[src/rtl/comms_core_dispatcher.sv]
// Dispatches decoded TitanComms host commands onto the core's single-port req/ack
// register interface; owns bound addresses and holds READ/STREAM read-back data.
module comms_core_dispatcher #(
    parameter int ADDRESS_WIDTH  = 24,
    parameter int VALUE_WIDTH    = 32,
    parameter int TIMEOUT_CYCLES = 255
) (
    input  logic                     clk,
    input  logic                     rst_n,
    input  logic                     cmd_valid,
    input  logic [7:0]               cmd_instr,
    input  logic [ADDRESS_WIDTH-1:0] cmd_addr,
    input  logic [VALUE_WIDTH-1:0]   cmd_value,
    output logic                     cmd_ready,
    output logic                     cmd_dropped,
    output logic                     core_req,
    output logic                     core_we,
    output logic [ADDRESS_WIDTH-1:0] core_addr,
    output logic [VALUE_WIDTH-1:0]   core_wdata,
    input  logic                     core_ack,
    input  logic [VALUE_WIDTH-1:0]   core_rdata,
    output logic [VALUE_WIDTH-1:0]   read_value,
    output logic [VALUE_WIDTH-1:0]   stream_value,
    output logic [ADDRESS_WIDTH-1:0] interrupt_addr,
    output logic                     err_timeout
);
    localparam int CW = $clog2(TIMEOUT_CYCLES + 1);

    localparam logic [7:0] OP_WRITE          = 8'h01;
    localparam logic [7:0] OP_READ           = 8'h02;
    localparam logic [7:0] OP_BIND_READ      = 8'h03;
    localparam logic [7:0] OP_BIND_WRITE     = 8'h04;
    localparam logic [7:0] OP_STREAM         = 8'h06;
    localparam logic [7:0] OP_BIND_INTERRUPT = 8'h07;

    localparam logic [2:0] IDLE  = 3'd0;
    localparam logic [2:0] WRITE = 3'd1;
    localparam logic [2:0] READ  = 3'd2;
    localparam logic [2:0] ST_WR = 3'd3;
    localparam logic [2:0] ST_RD = 3'd4;

    logic [2:0]               state_r, state_s;
    logic                     cmd_ready_r, cmd_ready_s;
    logic                     cmd_dropped_r, cmd_dropped_s;
    logic                     core_req_r, core_req_s;
    logic                     core_we_r, core_we_s;
    logic [ADDRESS_WIDTH-1:0] core_addr_r, core_addr_s;
    logic [VALUE_WIDTH-1:0]   core_wdata_r, core_wdata_s;
    logic [VALUE_WIDTH-1:0]   read_value_r, read_value_s;
    logic [VALUE_WIDTH-1:0]   stream_value_r, stream_value_s;
    logic [ADDRESS_WIDTH-1:0] irq_addr_r, irq_addr_s;
    logic [ADDRESS_WIDTH-1:0] bind_rd_r, bind_rd_s;
    logic [ADDRESS_WIDTH-1:0] bind_wr_r, bind_wr_s;
    logic                     err_r, err_s;
    logic [CW-1:0]            cnt_r, cnt_s;
    logic                     accept_s, ack_s, expire_s;

    assign cmd_ready      = cmd_ready_r;
    assign cmd_dropped    = cmd_dropped_r;
    assign core_req       = core_req_r;
    assign core_we        = core_we_r;
    assign core_addr      = core_addr_r;
    assign core_wdata     = core_wdata_r;
    assign read_value     = read_value_r;
    assign stream_value   = stream_value_r;
    assign interrupt_addr = irq_addr_r;
    assign err_timeout    = err_r;

    // Next-state logic: command decode, handshake completion and ack timeout.
    always_comb begin
        state_s        = state_r;
        core_req_s     = core_req_r;
        core_we_s      = core_we_r;
        core_addr_s    = core_addr_r;
        core_wdata_s   = core_wdata_r;
        read_value_s   = read_value_r;
        stream_value_s = stream_value_r;
        irq_addr_s     = irq_addr_r;
        bind_rd_s      = bind_rd_r;
        bind_wr_s      = bind_wr_r;
        err_s          = 1'b0;
        accept_s       = cmd_valid & cmd_ready_r;
        cmd_dropped_s  = cmd_valid & ~cmd_ready_r;
        ack_s          = core_req_r & core_ack;
        // Counter holds the number of completed request cycles of the current transfer.
        expire_s       = core_req_r & ~core_ack & (cnt_r == CW'(TIMEOUT_CYCLES - 1));
        if (core_req_r) begin
            cnt_s = cnt_r + CW'(1);
        end else begin
            cnt_s = {CW{1'b0}};
        end
        case (state_r)
            IDLE: begin
                if (accept_s) begin
                    case (cmd_instr)
                        OP_WRITE: begin
                            state_s      = WRITE;
                            core_req_s   = 1'b1;
                            core_we_s    = 1'b1;
                            core_addr_s  = cmd_addr;
                            core_wdata_s = cmd_value;
                        end
                        OP_READ: begin
                            state_s     = READ;
                            core_req_s  = 1'b1;
                            core_we_s   = 1'b0;
                            core_addr_s = cmd_addr;
                        end
                        OP_STREAM: begin
                            state_s      = ST_WR;
                            core_req_s   = 1'b1;
                            core_we_s    = 1'b1;
                            core_addr_s  = bind_wr_r;
                            core_wdata_s = cmd_value;
                        end
                        OP_BIND_READ:      bind_rd_s  = cmd_addr;
                        OP_BIND_WRITE:     bind_wr_s  = cmd_addr;
                        OP_BIND_INTERRUPT: irq_addr_s = cmd_addr;
                        default:           state_s    = IDLE;
                    endcase
                end else begin
                    state_s = IDLE;
                end
            end
            WRITE, READ, ST_WR: begin
                if (ack_s) begin
                    core_req_s = 1'b0;
                    if (state_r == READ) begin
                        read_value_s = core_rdata;
                        state_s      = IDLE;
                    end else if (state_r == ST_WR) begin
                        // Read-back request reissues after a one-cycle gap from ST_RD.
                        state_s     = ST_RD;
                        core_we_s   = 1'b0;
                        core_addr_s = bind_rd_r;
                    end else begin
                        state_s = IDLE;
                    end
                end else if (expire_s) begin
                    core_req_s = 1'b0;
                    err_s      = 1'b1;
                    state_s    = IDLE;
                end else begin
                    state_s = state_r;
                end
            end
            ST_RD: begin
                if (!core_req_r) begin
                    core_req_s = 1'b1;
                end else if (ack_s) begin
                    core_req_s     = 1'b0;
                    stream_value_s = core_rdata;
                    state_s        = IDLE;
                end else if (expire_s) begin
                    core_req_s = 1'b0;
                    err_s      = 1'b1;
                    state_s    = IDLE;
                end else begin
                    state_s = ST_RD;
                end
            end
            default: begin
                state_s    = IDLE;
                core_req_s = 1'b0;
            end
        endcase
        cmd_ready_s = (state_r == IDLE) && (state_s == IDLE);
    end

    // State and output registers.
    always_ff @(posedge clk or negedge rst_n) begin
        if (!rst_n) begin
            state_r        <= IDLE;
            cmd_ready_r    <= 1'b1;
            cmd_dropped_r  <= 1'b0;
            core_req_r     <= 1'b0;
            core_we_r      <= 1'b0;
            core_addr_r    <= {ADDRESS_WIDTH{1'b0}};
            core_wdata_r   <= {VALUE_WIDTH{1'b0}};
            read_value_r   <= {VALUE_WIDTH{1'b0}};
            stream_value_r <= {VALUE_WIDTH{1'b0}};
            irq_addr_r     <= {ADDRESS_WIDTH{1'b0}};
            bind_rd_r      <= {ADDRESS_WIDTH{1'b0}};
            bind_wr_r      <= {ADDRESS_WIDTH{1'b0}};
            err_r          <= 1'b0;
            cnt_r          <= {CW{1'b0}};
        end else begin
            state_r        <= state_s;
            cmd_ready_r    <= cmd_ready_s;
            cmd_dropped_r  <= cmd_dropped_s;
            core_req_r     <= core_req_s;
            core_we_r      <= core_we_s;
            core_addr_r    <= core_addr_s;
            core_wdata_r   <= core_wdata_s;
            read_value_r   <= read_value_s;
            stream_value_r <= stream_value_s;
            irq_addr_r     <= irq_addr_s;
            bind_rd_r      <= bind_rd_s;
            bind_wr_r      <= bind_wr_s;
            err_r          <= err_s;
            cnt_r          <= cnt_s;
        end
    end
endmodule

[config.mk]
export PLATFORM = asap7
export DESIGN_NAME = comms_core_dispatcher
export DESIGN_NICKNAME = d
export VERILOG_FILES = /design/src/rtl/comms_core_dispatcher.sv
export SDC_FILE = /design/constraint.sdc
export NUM_CORES = 1
export LEC_CHECK = 0
export ABC_AREA = 1
export BUFFER_PORTS_ARGS = -buffer_cell BUFx2_ASAP7_75t_R
export CAP_MARGIN = 20
export CELL_PAD_IN_SITES_DETAIL_PLACEMENT = 1
export CELL_PAD_IN_SITES_GLOBAL_PLACEMENT = 1
export CORE_UTILIZATION = 48
export CORNER = TC
export CTS_CLUSTER_SIZE = 40
export DETAILED_ROUTE_END_ITERATION = 7
export HOLD_SLACK_MARGIN = 3.0
export PLACE_DENSITY_LB_ADDON = 0.15
export SLEW_MARGIN = 20
export SYNTH_ARGS = -nofsm -noshare
export SYNTH_HDL_FRONTEND = slang
export SYNTH_SLANG_ARGS = --single-unit
[constraint.sdc]
# times in ps, capacitances in fF
create_clock -name clk -period 450 [get_ports clk]
set_input_delay 112.5 -clock clk [delete_from_list [all_inputs] [get_ports clk]]
set_output_delay 112.5 -clock clk [all_outputs]
set_load 0.5 [all_outputs]
==> results.md, run 1 <==
- Antenna Cells: 0
- Cells after synthesis: 1063
- Clock latency on the worst-skew pair: 95 ps
- Drt wl/cell: 1.94 µm
- Slew Limit Fails: 0
- Total grt overflow: 0
- Die Y: 19.7 µm
- Cell row count: 65
- Multi-input combinational cell area: 57.1 µm²
- CP top delay family: buffers and inverters
- Initial DRC Count: 299
- Max-cap viol count: 0
- Critical-path top delay cell: DFFASRHQNx1
- Distinct cell type count after synthesis: 24
- Maximum level of the CTS H-tree: 1
- Resize count post-CTS: 0
- P_leak: 0.150 µW
- Pre-CTS setup slack: 76.0 ps
- CP Depth: 3
- Outcome: finished, final reports clean
- Critical path type: reg -> out
- Worst endpoint required time: 338 ps
- Dpl hpwl: 2.40 mm
- Synthesis warning total: 1
- RSZ-0062 raised after global routing: no
- Data arrival, critical path: 235 ps
- Setup_tns: 0 ps
- CP endpoint kind: output port
- GP Congestion: 0.553
- Mean Syn Cell Area: 0.141 µm²
- Fin. Hold Viols: 0
- # IOs: 249
- Final count of negative-setup-slack endpoints: 0
- CTS tree: built
- TritonCTS sink count: 208
- Most common cell after layout, fill and taps aside: BUFx2
- Max Buffers Root-to-Sink: 3
- Vias in the first global route: 10000
- Nets@finish: 1615
- Async S/R FF share, synth: 100%
- Core area: 309 µm²
- CTS Buf Count: 25
- Port Buffers: 248
- Area Growth Syn to Fin: 23.7%
- CP cell instances: INVx1 > BUFx3 > BUFx2
- Largest net degree at the start of global routing: 77
- Commonest non-fill, non-tap cells in the layout: BUFx2 (255), DFFASRHQNx1 (208), TIEHIx1 (208), INVx1 (197), NOR2x1 (162)
- Clock root buffer: BUFx4
- Critical path startpoint category: register
- Crit share post-route: 77.2%
- Terminus of the critical flop-to-flop path: bind_rd_r[10]
- Slew headroom: 40.5%
- Final Skew: 5.13 ps
- DRT Pass-1 Iters: 3
- Share of cells above drive strength 1: 25.0%
- R2R Setup Slk: 105 ps
- DRT antenna net count: 0
- Drc violations: 0
- Min Tclk post-route: 347 ps
- F_max: 2880 MHz
- Post-synth top flop: DFFASRHQNx1
- All-Layer GR Usage: 10.0%
- Crit-path max FO: 10
- FF+latch count, synth: 208
- Cell area after synthesis: 150 µm²
- Routed Wire Length: 3.22 mm
- Sequential fraction of the synthesis area: 52.7%
- Hold Path Class: in -> async
- Starting density of the core: 48.4%
- Global-route wire length before repair: 5.11 mm
- Setup ws final: 103 ps
- Die Wd: 19.7 µm
- Launch point of the worst reg-to-reg path: state_r[0]
- Crit-path max cell delay: 66 ps
- CP bufs+invs: 3
- Worst setup path start: core_req
- Worst Tran Pin Value: 190 ps
- DR vias/cell: 6.23
- Die area: 386 µm²
- Fill cells: 2372
- FF-to-FF path depth: 9
- FF+latch area: 78.8 µm²
- Via Count: 10300
- # Post-CTS Setup Buffers: 0
- Worst VDD drop: 2.07 mV
- Cts hold-fix bufs: 0
- Pwr per Cell Area: 6700 nW/µm²
- Worst-path clk slew: 15 ps
how the worst max path moves through the flow:
stage / to / slack (ps)
after floorplan: core_addr[10] / 119
after global placement: core_addr[2] / 82
after detailed placement: core_addr[10] / 76
after CTS: core_req / 98
after global routing: core_req / 90
final: core_req / 103
worst register-to-register path, delay by kind of cell (launching register included):
kind	cells	stage delay, ps
AOI/OAI and AO/OA	1	20
and+or+nand+nor	5	163
buffers and inverters	3	63
DFF	1	80
metal layers:
metal  vias to the layer above  GRT usage [%]  routed length (µm)
M1                        3930              -                   -
M2                        5654           24.8                1280
M3                         604           19.1                1430
M4                         154           2.67                 348
M5                           0           2.97                 159
M6                           0              0                   0
M7                           -              0                   0
per-stage QoR:
stage          util, %  hold slack, ps  cell area (µm²)  cells  total power (µW)
6_report          59.9            30.8              185   1661              1240
5_1_grt           59.9            28.1              185   1661              1280
4_1_cts           59.9            33.0              185   1661              1250
3_5_place_dp      57.8            58.1              179   1618               793
3_3_place_gp      57.8            57.1              179   1618               790
2_1_floorplan        -            54.8              159   1270               708
power breakdown:
| part | leakage (µW) | internal, µW | switching [µW] |
|---|---|---|---|
| sequential | 0.0406 | 531 | 32.2 |
| clock | 0.00865 | 268 | 190 |
| combinational | 0.100 | 103 | 115 |
synth_stat cells (all sizes together) (2+ instances only):
cell type / number / share of area (%)
OR3: 6 / 0.35
INV: 204 / 6.0
NOR3: 24 / 2.6
OAI21: 10 / 0.78
AND3: 13 / 0.76
AO21: 127 / 7.4
NAND3: 2 / 0.21
AND2: 8 / 0.47
NAND2: 138 / 8.2
DFFASRHQN: 208 / 53
OA21: 47 / 3.2
NOR2: 162 / 9.5
AOI21: 55 / 4.3
BUF: 53 / 3.1
OR2: 2 / 0.12
sequential cells by signal, indices dropped and copies added (netlist names):
| name | cells |
|---|---|
| core_wdata | 32 |
| read_value | 32 |
| stream_value | 32 |
| bind_rd_r | 24 |
| bind_wr_r | 24 |
| core_addr | 24 |
| interrupt_addr | 24 |
| cnt_r | 8 |
| state_r | 3 |
| cmd_dropped | 1 |
| cmd_ready | 1 |
| core_req | 1 |
| core_we | 1 |
| err_timeout | 1 |
cell families (layout without fill, tap and decap cells):
family	Yosys count	in the layout	synth area share, %
AO/OA/AOI/OAI	240	240	15.8
adder cells (fa/ha/maj)	1	1	0.0877
buffers and inverters	257	518	9.14
flip-flops	208	208	52.7
other	1	208	0.0292
AND/OR/NAND/NOR	356	356	22.2
layout make-up:
class,count,share of cell area (%)
multi-input combinational,597,30.8
clock buffer,42,3.47
inverter,204,4.87
clock inverter,1,0.0394
timing repair buffer,271,11.3
sequential,208,42.6
tap,130,2.05
tie,208,4.91
(Power assumes the default switching activity.)
==> inputs of run 2 (changes only) <==
Settings changed: CORE_UTILIZATION 48 to 44.
Clock period 450 ps to 331 ps, I/O delays scaled along.
==> run 2 against run 1 <==
  * Worst hold slack worse by 25 ps
  * First-iteration DRC count down 14%
  * Final area up 4.3%
  * Sequential share of layout area is 1.8 points lower
  * Setup slack got worse by 88 ps
  * Cell count up 5.3%
  * Sequential power up 36%
  * Non-clock buffer count up 78
  * Combinational power grew 44%
  * Largest power group unchanged
  * Routed wire length increased by 6.3%
==> results.md, run 2 (synthesis results as in run 1) <==
- Commonest non-fill, non-tap cells in the layout: BUFx2 (314), DFFASRHQNx1 (208), TIEHIx1 (208), INVx1 (197), NOR2x1 (162) (was BUFx2 (255), DFFASRHQNx1 (208), TIEHIx1 (208), INVx1 (197), NOR2x1 (162))
- Finished Cell Area: 193 µm² (was 185 µm²)
- Global-route wire length before repair: 5.27 mm (was 5.11 mm)
- Fin. Hold Viols: 0 (unchanged)
- Worst-path clk slew: 16 ps (was 15 ps)
- # IOs: 249 (unchanged)
- Pwr per Cell Area: 9340 nW/µm² (was 6700 nW/µm²)
- Die Wd: 20.4 µm (was 19.7 µm)
- Hold Path Class: in -> async (unchanged)
- Nets@finish: 1694 (was 1615)
- Max Buffers Root-to-Sink: 3 (unchanged)
- Dpl hpwl: 2.46 mm (was 2.40 mm)
- Setup_tns: 0 ps (unchanged)
- FF-to-FF path depth: 8 (was 9)
- Core area: 338 µm² (was 309 µm²)
- P_leak: 0.160 µW (was 0.150 µW)
- Critical path startpoint category: register (unchanged)
- FF+latch area: 78.8 µm² (unchanged)
- Share of cells above drive strength 1: 28.8% (was 25.0%)
- CTS Buf Count: 26 (was 25)
- Total grt overflow: 0 (unchanged)
- Critical path type: reg -> out (unchanged)
- Maximum level of the CTS H-tree: 1 (unchanged)
- Drt wl/cell: 1.96 µm (was 1.94 µm)
- Area Growth Syn to Fin: 29.1% (was 23.7%)
- TritonCTS sink count: 208 (unchanged)
- All-Layer GR Usage: 9.64% (was 10.0%)
- Resize count post-CTS: 0 (unchanged)
- RSZ-0062 raised after global routing: no (unchanged)
- Worst VDD drop: 3.11 mV (was 2.07 mV)
- Min Tclk post-route: 316 ps
- F_max: 3160 MHz
- Max-cap viol count: 0 (unchanged)
- Clock root buffer: BUFx4 (unchanged)
- Antenna Cells: 0 (unchanged)
- Slew headroom: 45.4% (was 40.5%)
- Slew Limit Fails: 0 (unchanged)
- Final Skew: 7.05 ps (was 5.13 ps)
- Worst endpoint required time: 248 ps (was 338 ps)
- Starting density of the core: 44.3% (was 48.4%)
- Die area: 418 µm² (was 386 µm²)
- Initial DRC Count: 257 (was 299)
- GP Congestion: 0.568 (was 0.553)
- CTS tree: built (unchanged)
- CP endpoint kind: output port (unchanged)
- Critical-path top delay cell: DFFASRHQNx1 (unchanged)
- DR WL M3: 1.56 mm (was 1.43 mm)
- Worst Tran Pin Value: 175 ps (was 190 ps)
- Area after DPL: 180 µm² (was 179 µm²)
- Routed Wire Length: 3.42 mm (was 3.22 mm)
- DRT antenna net count: 0 (unchanged)
- DRT Pass-1 Iters: 4 (was 3)
- Outcome: finished, final reports clean (unchanged)
- Crit share post-route: 95.6%
- Fill cells: 2545 (was 2372)
- Port Buffers: 248 (unchanged)
- Via Count: 10700 (was 10300)
- CP cell instances: INVx1 > BUFx3 > BUFx2 (unchanged)
- Cell row count: 68 (was 65)
- Final count of negative-setup-slack endpoints: 0 (unchanged)
- Data arrival, critical path: 234 ps (was 235 ps)
- Vias in the first global route: 10300 (was 10000)
- M4 wire len: 341 µm (was 348 µm)
- DR vias/cell: 6.10 (was 6.23)
- Most common cell after layout, fill and taps aside: BUFx2 (unchanged)
- Clock latency on the worst-skew pair: 98 ps (was 95 ps)
- Largest net degree at the start of global routing: 65 (was 77)
- Drc violations: 0 (unchanged)
- Crit-path max FO: 10 (unchanged)
- Die Y: 20.4 µm (was 19.7 µm)
- Wire length on M2: 1.39 mm (was 1.28 mm)
- Multi-input combinational cell area: 57.1 µm² (unchanged)
- Crit-path max cell delay: 64 ps (was 66 ps)
-- run 2: cell count changes in the layout (fill, tap and decap cells not counted) --
cell and delta:
BUFx6f +5, BUFx8 +11, BUFx3 +5, BUFx2 +59, BUFx10 +2
-- run 2: area by class of cell --
class                      instances  area share (%)
tap                              136            2.05
multi-input combinational        597            29.6
tie                              208            4.71
inverter                         204            4.67
clock buffer                      46            4.06
clock inverter                     1          0.0377
sequential                       208            40.8
timing repair buffer             349            14.1
-- run 2: layer usage --
metal / track usage, % / share of wire, % / vias to the layer above
M1: - / - / 4091
M2: 24.6 / 41 / 5847
M3: 18.2 / 46 / 587
M4: 2.58 / 10 / 152
M5: 2.33 / 3.9 / 0
M6: 0 / 0 / 0
M7: 0 / 0 / -
-- run 2: what timing repair did --
item / in CTS / in global routing
endpoints found under the setup margin: 0 / 1
hold endpoints to repair: 86 / 25
setup buffers: 0 / 1
hold buffers: 52 / 14
-- run 2: per-stage QoR --
step / hold WS [ps] / power [µW] / worst slack, ps / std cells / util (%)
finish: 5.81 / 1800 / 14.6 / 1749 / 57.1
global route: 5.23 / 1860 / 1.97 / 1749 / 57.1
CTS: 3.06 / 1810 / 6.29 / 1734 / 56.8
detailed placement: 57.9 / 1080 / 7.53 / 1635 / 53.3
global placement: 58.3 / 1080 / 13.1 / 1635 / 53.3
floorplan: 54.8 / 963 / 30.0 / 1270 / -
-- run 2: worst max-delay path, delay by kind of cell, from the launching register on --
family / cells / cell delay (ps)
buffers and inverters: 3 / 71
DFF: 1 / 64
-- run 2: worst paths after layout --
path                       slack, ps              to        start
max                               15        core_req     core_req
min                                6  read_value[18]        rst_n
max reg2reg                       15  core_wdata[30]   state_r[0]
min reg2reg                       57         core_we      core_we
max in group asynchronous        195    bind_wr_r[7]        rst_n
min in group clk                  13    bind_rd_r[9]  cmd_addr[9]
-- run 2: power by group --
group | switching [µW] | internal (µW) | total (µW)
Clock | 270 | 454 | 724
Sequential | 44.5 | 722 | 766
Combinational | 162 | 152 | 314
Total | 477 | 1330 | 1800
==> inputs of run 3 (changes only) <==
--- a/config.mk
+++ b/config.mk
@@ -16,2 +16,3 @@
 export DETAILED_ROUTE_END_ITERATION = 7
+export GPL_ROUTABILITY_DRIVEN = 0
 export HOLD_SLACK_MARGIN = 3.0
==> constraint.sdc (replaced) <==
# times in ps, capacitances in fF
create_clock -name clk -period 331 [get_ports clk]
set_input_delay 66.2 -clock clk [delete_from_list [all_inputs] [get_ports clk]]
set_output_delay 66.2 -clock clk [all_outputs]
set_load 0.5 [all_outputs]
==> run 3 against run 2 <==
  * Non-clock buffer count grew 63
  * Total power fell by 6.4%
  * First-iteration DRC count shrank 16%
  * Via count is 2.3% higher
  * Largest power group unchanged
==> results.md, run 3 (synthesis results as in run 1) <==
- Worst VDD drop: 2.93 mV (was 3.11 mV)
- Data arrival, critical path: 385 ps (was 234 ps)
- Core area: 338 µm² (unchanged)
- Cts hold-fix bufs: 95 (was 52)
- Worst endpoint required time: 405 ps (was 248 ps)
- Max Buffers Root-to-Sink: 3 (unchanged)
- Final Skew: 6.81 ps (was 7.05 ps)
- Vias in the first global route: 10400 (was 10300)
- Area Growth Syn to Fin: 30.8% (was 29.1%)
- Global-route wire length before repair: 5.34 mm (was 5.27 mm)
- Launch point of the worst reg-to-reg path: state_r[0] (unchanged)
- Resize count post-CTS: 0 (unchanged)
- TritonCTS sink count: 208 (unchanged)
- Dpl hpwl: 2.44 mm (was 2.46 mm)
- Clock root buffer: BUFx4 (unchanged)
- Cell row count: 68 (unchanged)
- Initial DRC Count: 217 (was 257)
- Fin. Hold Viols: 0 (unchanged)
- Setup_tns: 0 ps (unchanged)
- # IOs: 249 (unchanged)
- FF+latch area: 78.8 µm² (unchanged)
- Drc violations: 0 (unchanged)
- P_leak: 0.161 µW (was 0.160 µW)
- Port Buffers: 248 (unchanged)
- Worst-path clk slew: 16 ps (about the same)
- CP cell instances: NAND2x2 > NOR2x1 > NAND2x2 > INVx2 > NAND2x2 > INVx2 > BUFx3 > NOR2x1 > AO21x1 (was INVx1 > BUFx3 > BUFx2)
- Final Util: 57.9% (was 57.1%)
- Crit-path max cell delay: 78 ps (was 64 ps)
- Largest net degree at the start of global routing: 65 (unchanged)
- Worst hold slack: 8.79 ps (was 5.81 ps)
- Hold EP: core_wdata[1]
- Critical path type: reg -> reg (was reg -> out)
- F_max: 3220 MHz (was 3160 MHz)
- Worst Tran Pin Value: 176 ps (was 175 ps)
- # Post-CTS Setup Buffers: 0 (unchanged)
- Pwr per Cell Area: 8630 nW/µm² (was 9340 nW/µm²)
- Cell mode on critical path: NAND2x2
- Nets@finish: 1756 (was 1694)
- Critical path startpoint category: register (unchanged)
- Most common cell after layout, fill and taps aside: BUFx2 (unchanged)
- DRT antenna net count: 0 (unchanged)
- Hold Path Depth: 3
- FF-to-FF path depth: 9 (was 8)
- Crit share post-route: 93.8% (was 95.6%)
- Multi-input combinational cell area: 57.1 µm² (unchanged)
- DR vias/cell: 6.05 (was 6.10)
- R2R Setup Slk: 20 ps (was 15 ps)
- Antenna Cells: 0 (unchanged)
- Die area: 418 µm² (unchanged)
- Min-delay src: cmd_value[1]
- Routed Wire Length: 3.58 mm (was 3.42 mm)
- CTS Buf Count: 25 (was 26)
- CP endpoint kind: register (was output port)
- Die Y: 20.4 µm (unchanged)
- Crit-path max FO: 11 (was 10)
- Terminus of the critical flop-to-flop path: bind_rd_r[22] (was core_wdata[30])
- Slew headroom: 45.1% (was 45.4%)
- CTS tree: built (unchanged)
- Min Tclk post-route: 311 ps (was 316 ps)
- Hold Path Class: in -> reg (was in -> async)
- CP top delay family: simple AND/OR/NAND/NOR gates (was buffers and inverters)
- RSZ-0062 raised after global routing: no (unchanged)
- Drt wl/cell: 1.99 µm (was 1.96 µm)
- Die Wd: 20.4 µm (unchanged)
- Clock latency on the worst-skew pair: 96 ps (was 98 ps)
- Via Count: 10900 (was 10700)
- Maximum level of the CTS H-tree: 1 (unchanged)
- Final count of negative-setup-slack endpoints: 0 (unchanged)
- Share of cells above drive strength 1: 31.2% (was 28.8%)
- DRT Pass-1 Iters: 3 (was 4)
- Outcome: finished, final reports clean (unchanged)
- Max-cap viol count: 0 (unchanged)
- Fill cells: 2540 (was 2545)
- All-Layer GR Usage: 9.73% (was 9.64%)
- Critical-path top delay cell: DFFASRHQNx1 (unchanged)
- CP bufs+invs: 3 (unchanged)
- Total grt overflow: 0 (unchanged)
- Commonest non-fill, non-tap cells in the layout: BUFx2 (385), DFFASRHQNx1 (208), TIEHIx1 (208), INVx1 (197), NOR2x1 (162) (was BUFx2 (314), DFFASRHQNx1 (208), TIEHIx1 (208), INVx1 (197), NOR2x1 (162))
- Slew Limit Fails: 0 (unchanged)
- Starting density of the core: 44.3% (unchanged)
## run 3: final cells by class
cell class / instances / area share [%]
sequential: 208 / 40.3
tie: 208 / 4.65
tap: 136 / 2.03
clock buffer: 39 / 3.08
timing repair buffer: 412 / 16.2
multi-input combinational: 597 / 29.2
inverter: 204 / 4.61
## run 3: where the power goes
group	internal (µW)	leakage, µW	switching, µW
logic	160	0.113	167
clock network	340	0.00800	255
registers	722	0.0406	44.9
total	1220	0.161	467
## run 3: worst max path at each step
stage,startpoint,endpoint,slack (ps),depth (start not counted)
finish,state_r[0],bind_rd_r[22],20,9
global route,state_r[0],bind_rd_r[21],7,9
CTS,state_r[0],bind_rd_r[22],21,9
detailed placement,cmd_instr[1],core_wdata[18],22,8
global placement,cmd_instr[3],core_addr[3],28,10
floorplan,state_r[0],bind_rd_r[10],39,9
## run 3: through the flow
step	worst slack (ps)	instance area [µm²]	total power [µW]	instances
after floorplan	38.8	159	963	1270
after global placement	27.7	180	1070	1633
after global routing	7.49	196	1750	1804
after CTS	20.9	193	1690	1767
final	20.4	196	1690	1804
after detailed placement	21.7	180	1080	1633
## run 3: worst reg2reg max path, delay by kind of cell (launching register included)
kind	cells	stage delay (ps)
AO/OA/AOI/OAI	1	17
AND/OR/NAND/NOR	5	110
buffers and inverters	3	84
flip-flops	1	78
## run 3: metal layers
layer,track usage [%],routed length (µm),vias to the layer above
M7,0,0,-
M6,0,0,0
M5,2.49,139,0
M4,2.65,358,148
M3,18.4,1700,645
M2,24.5,1380,5920
M1,-,-,4208
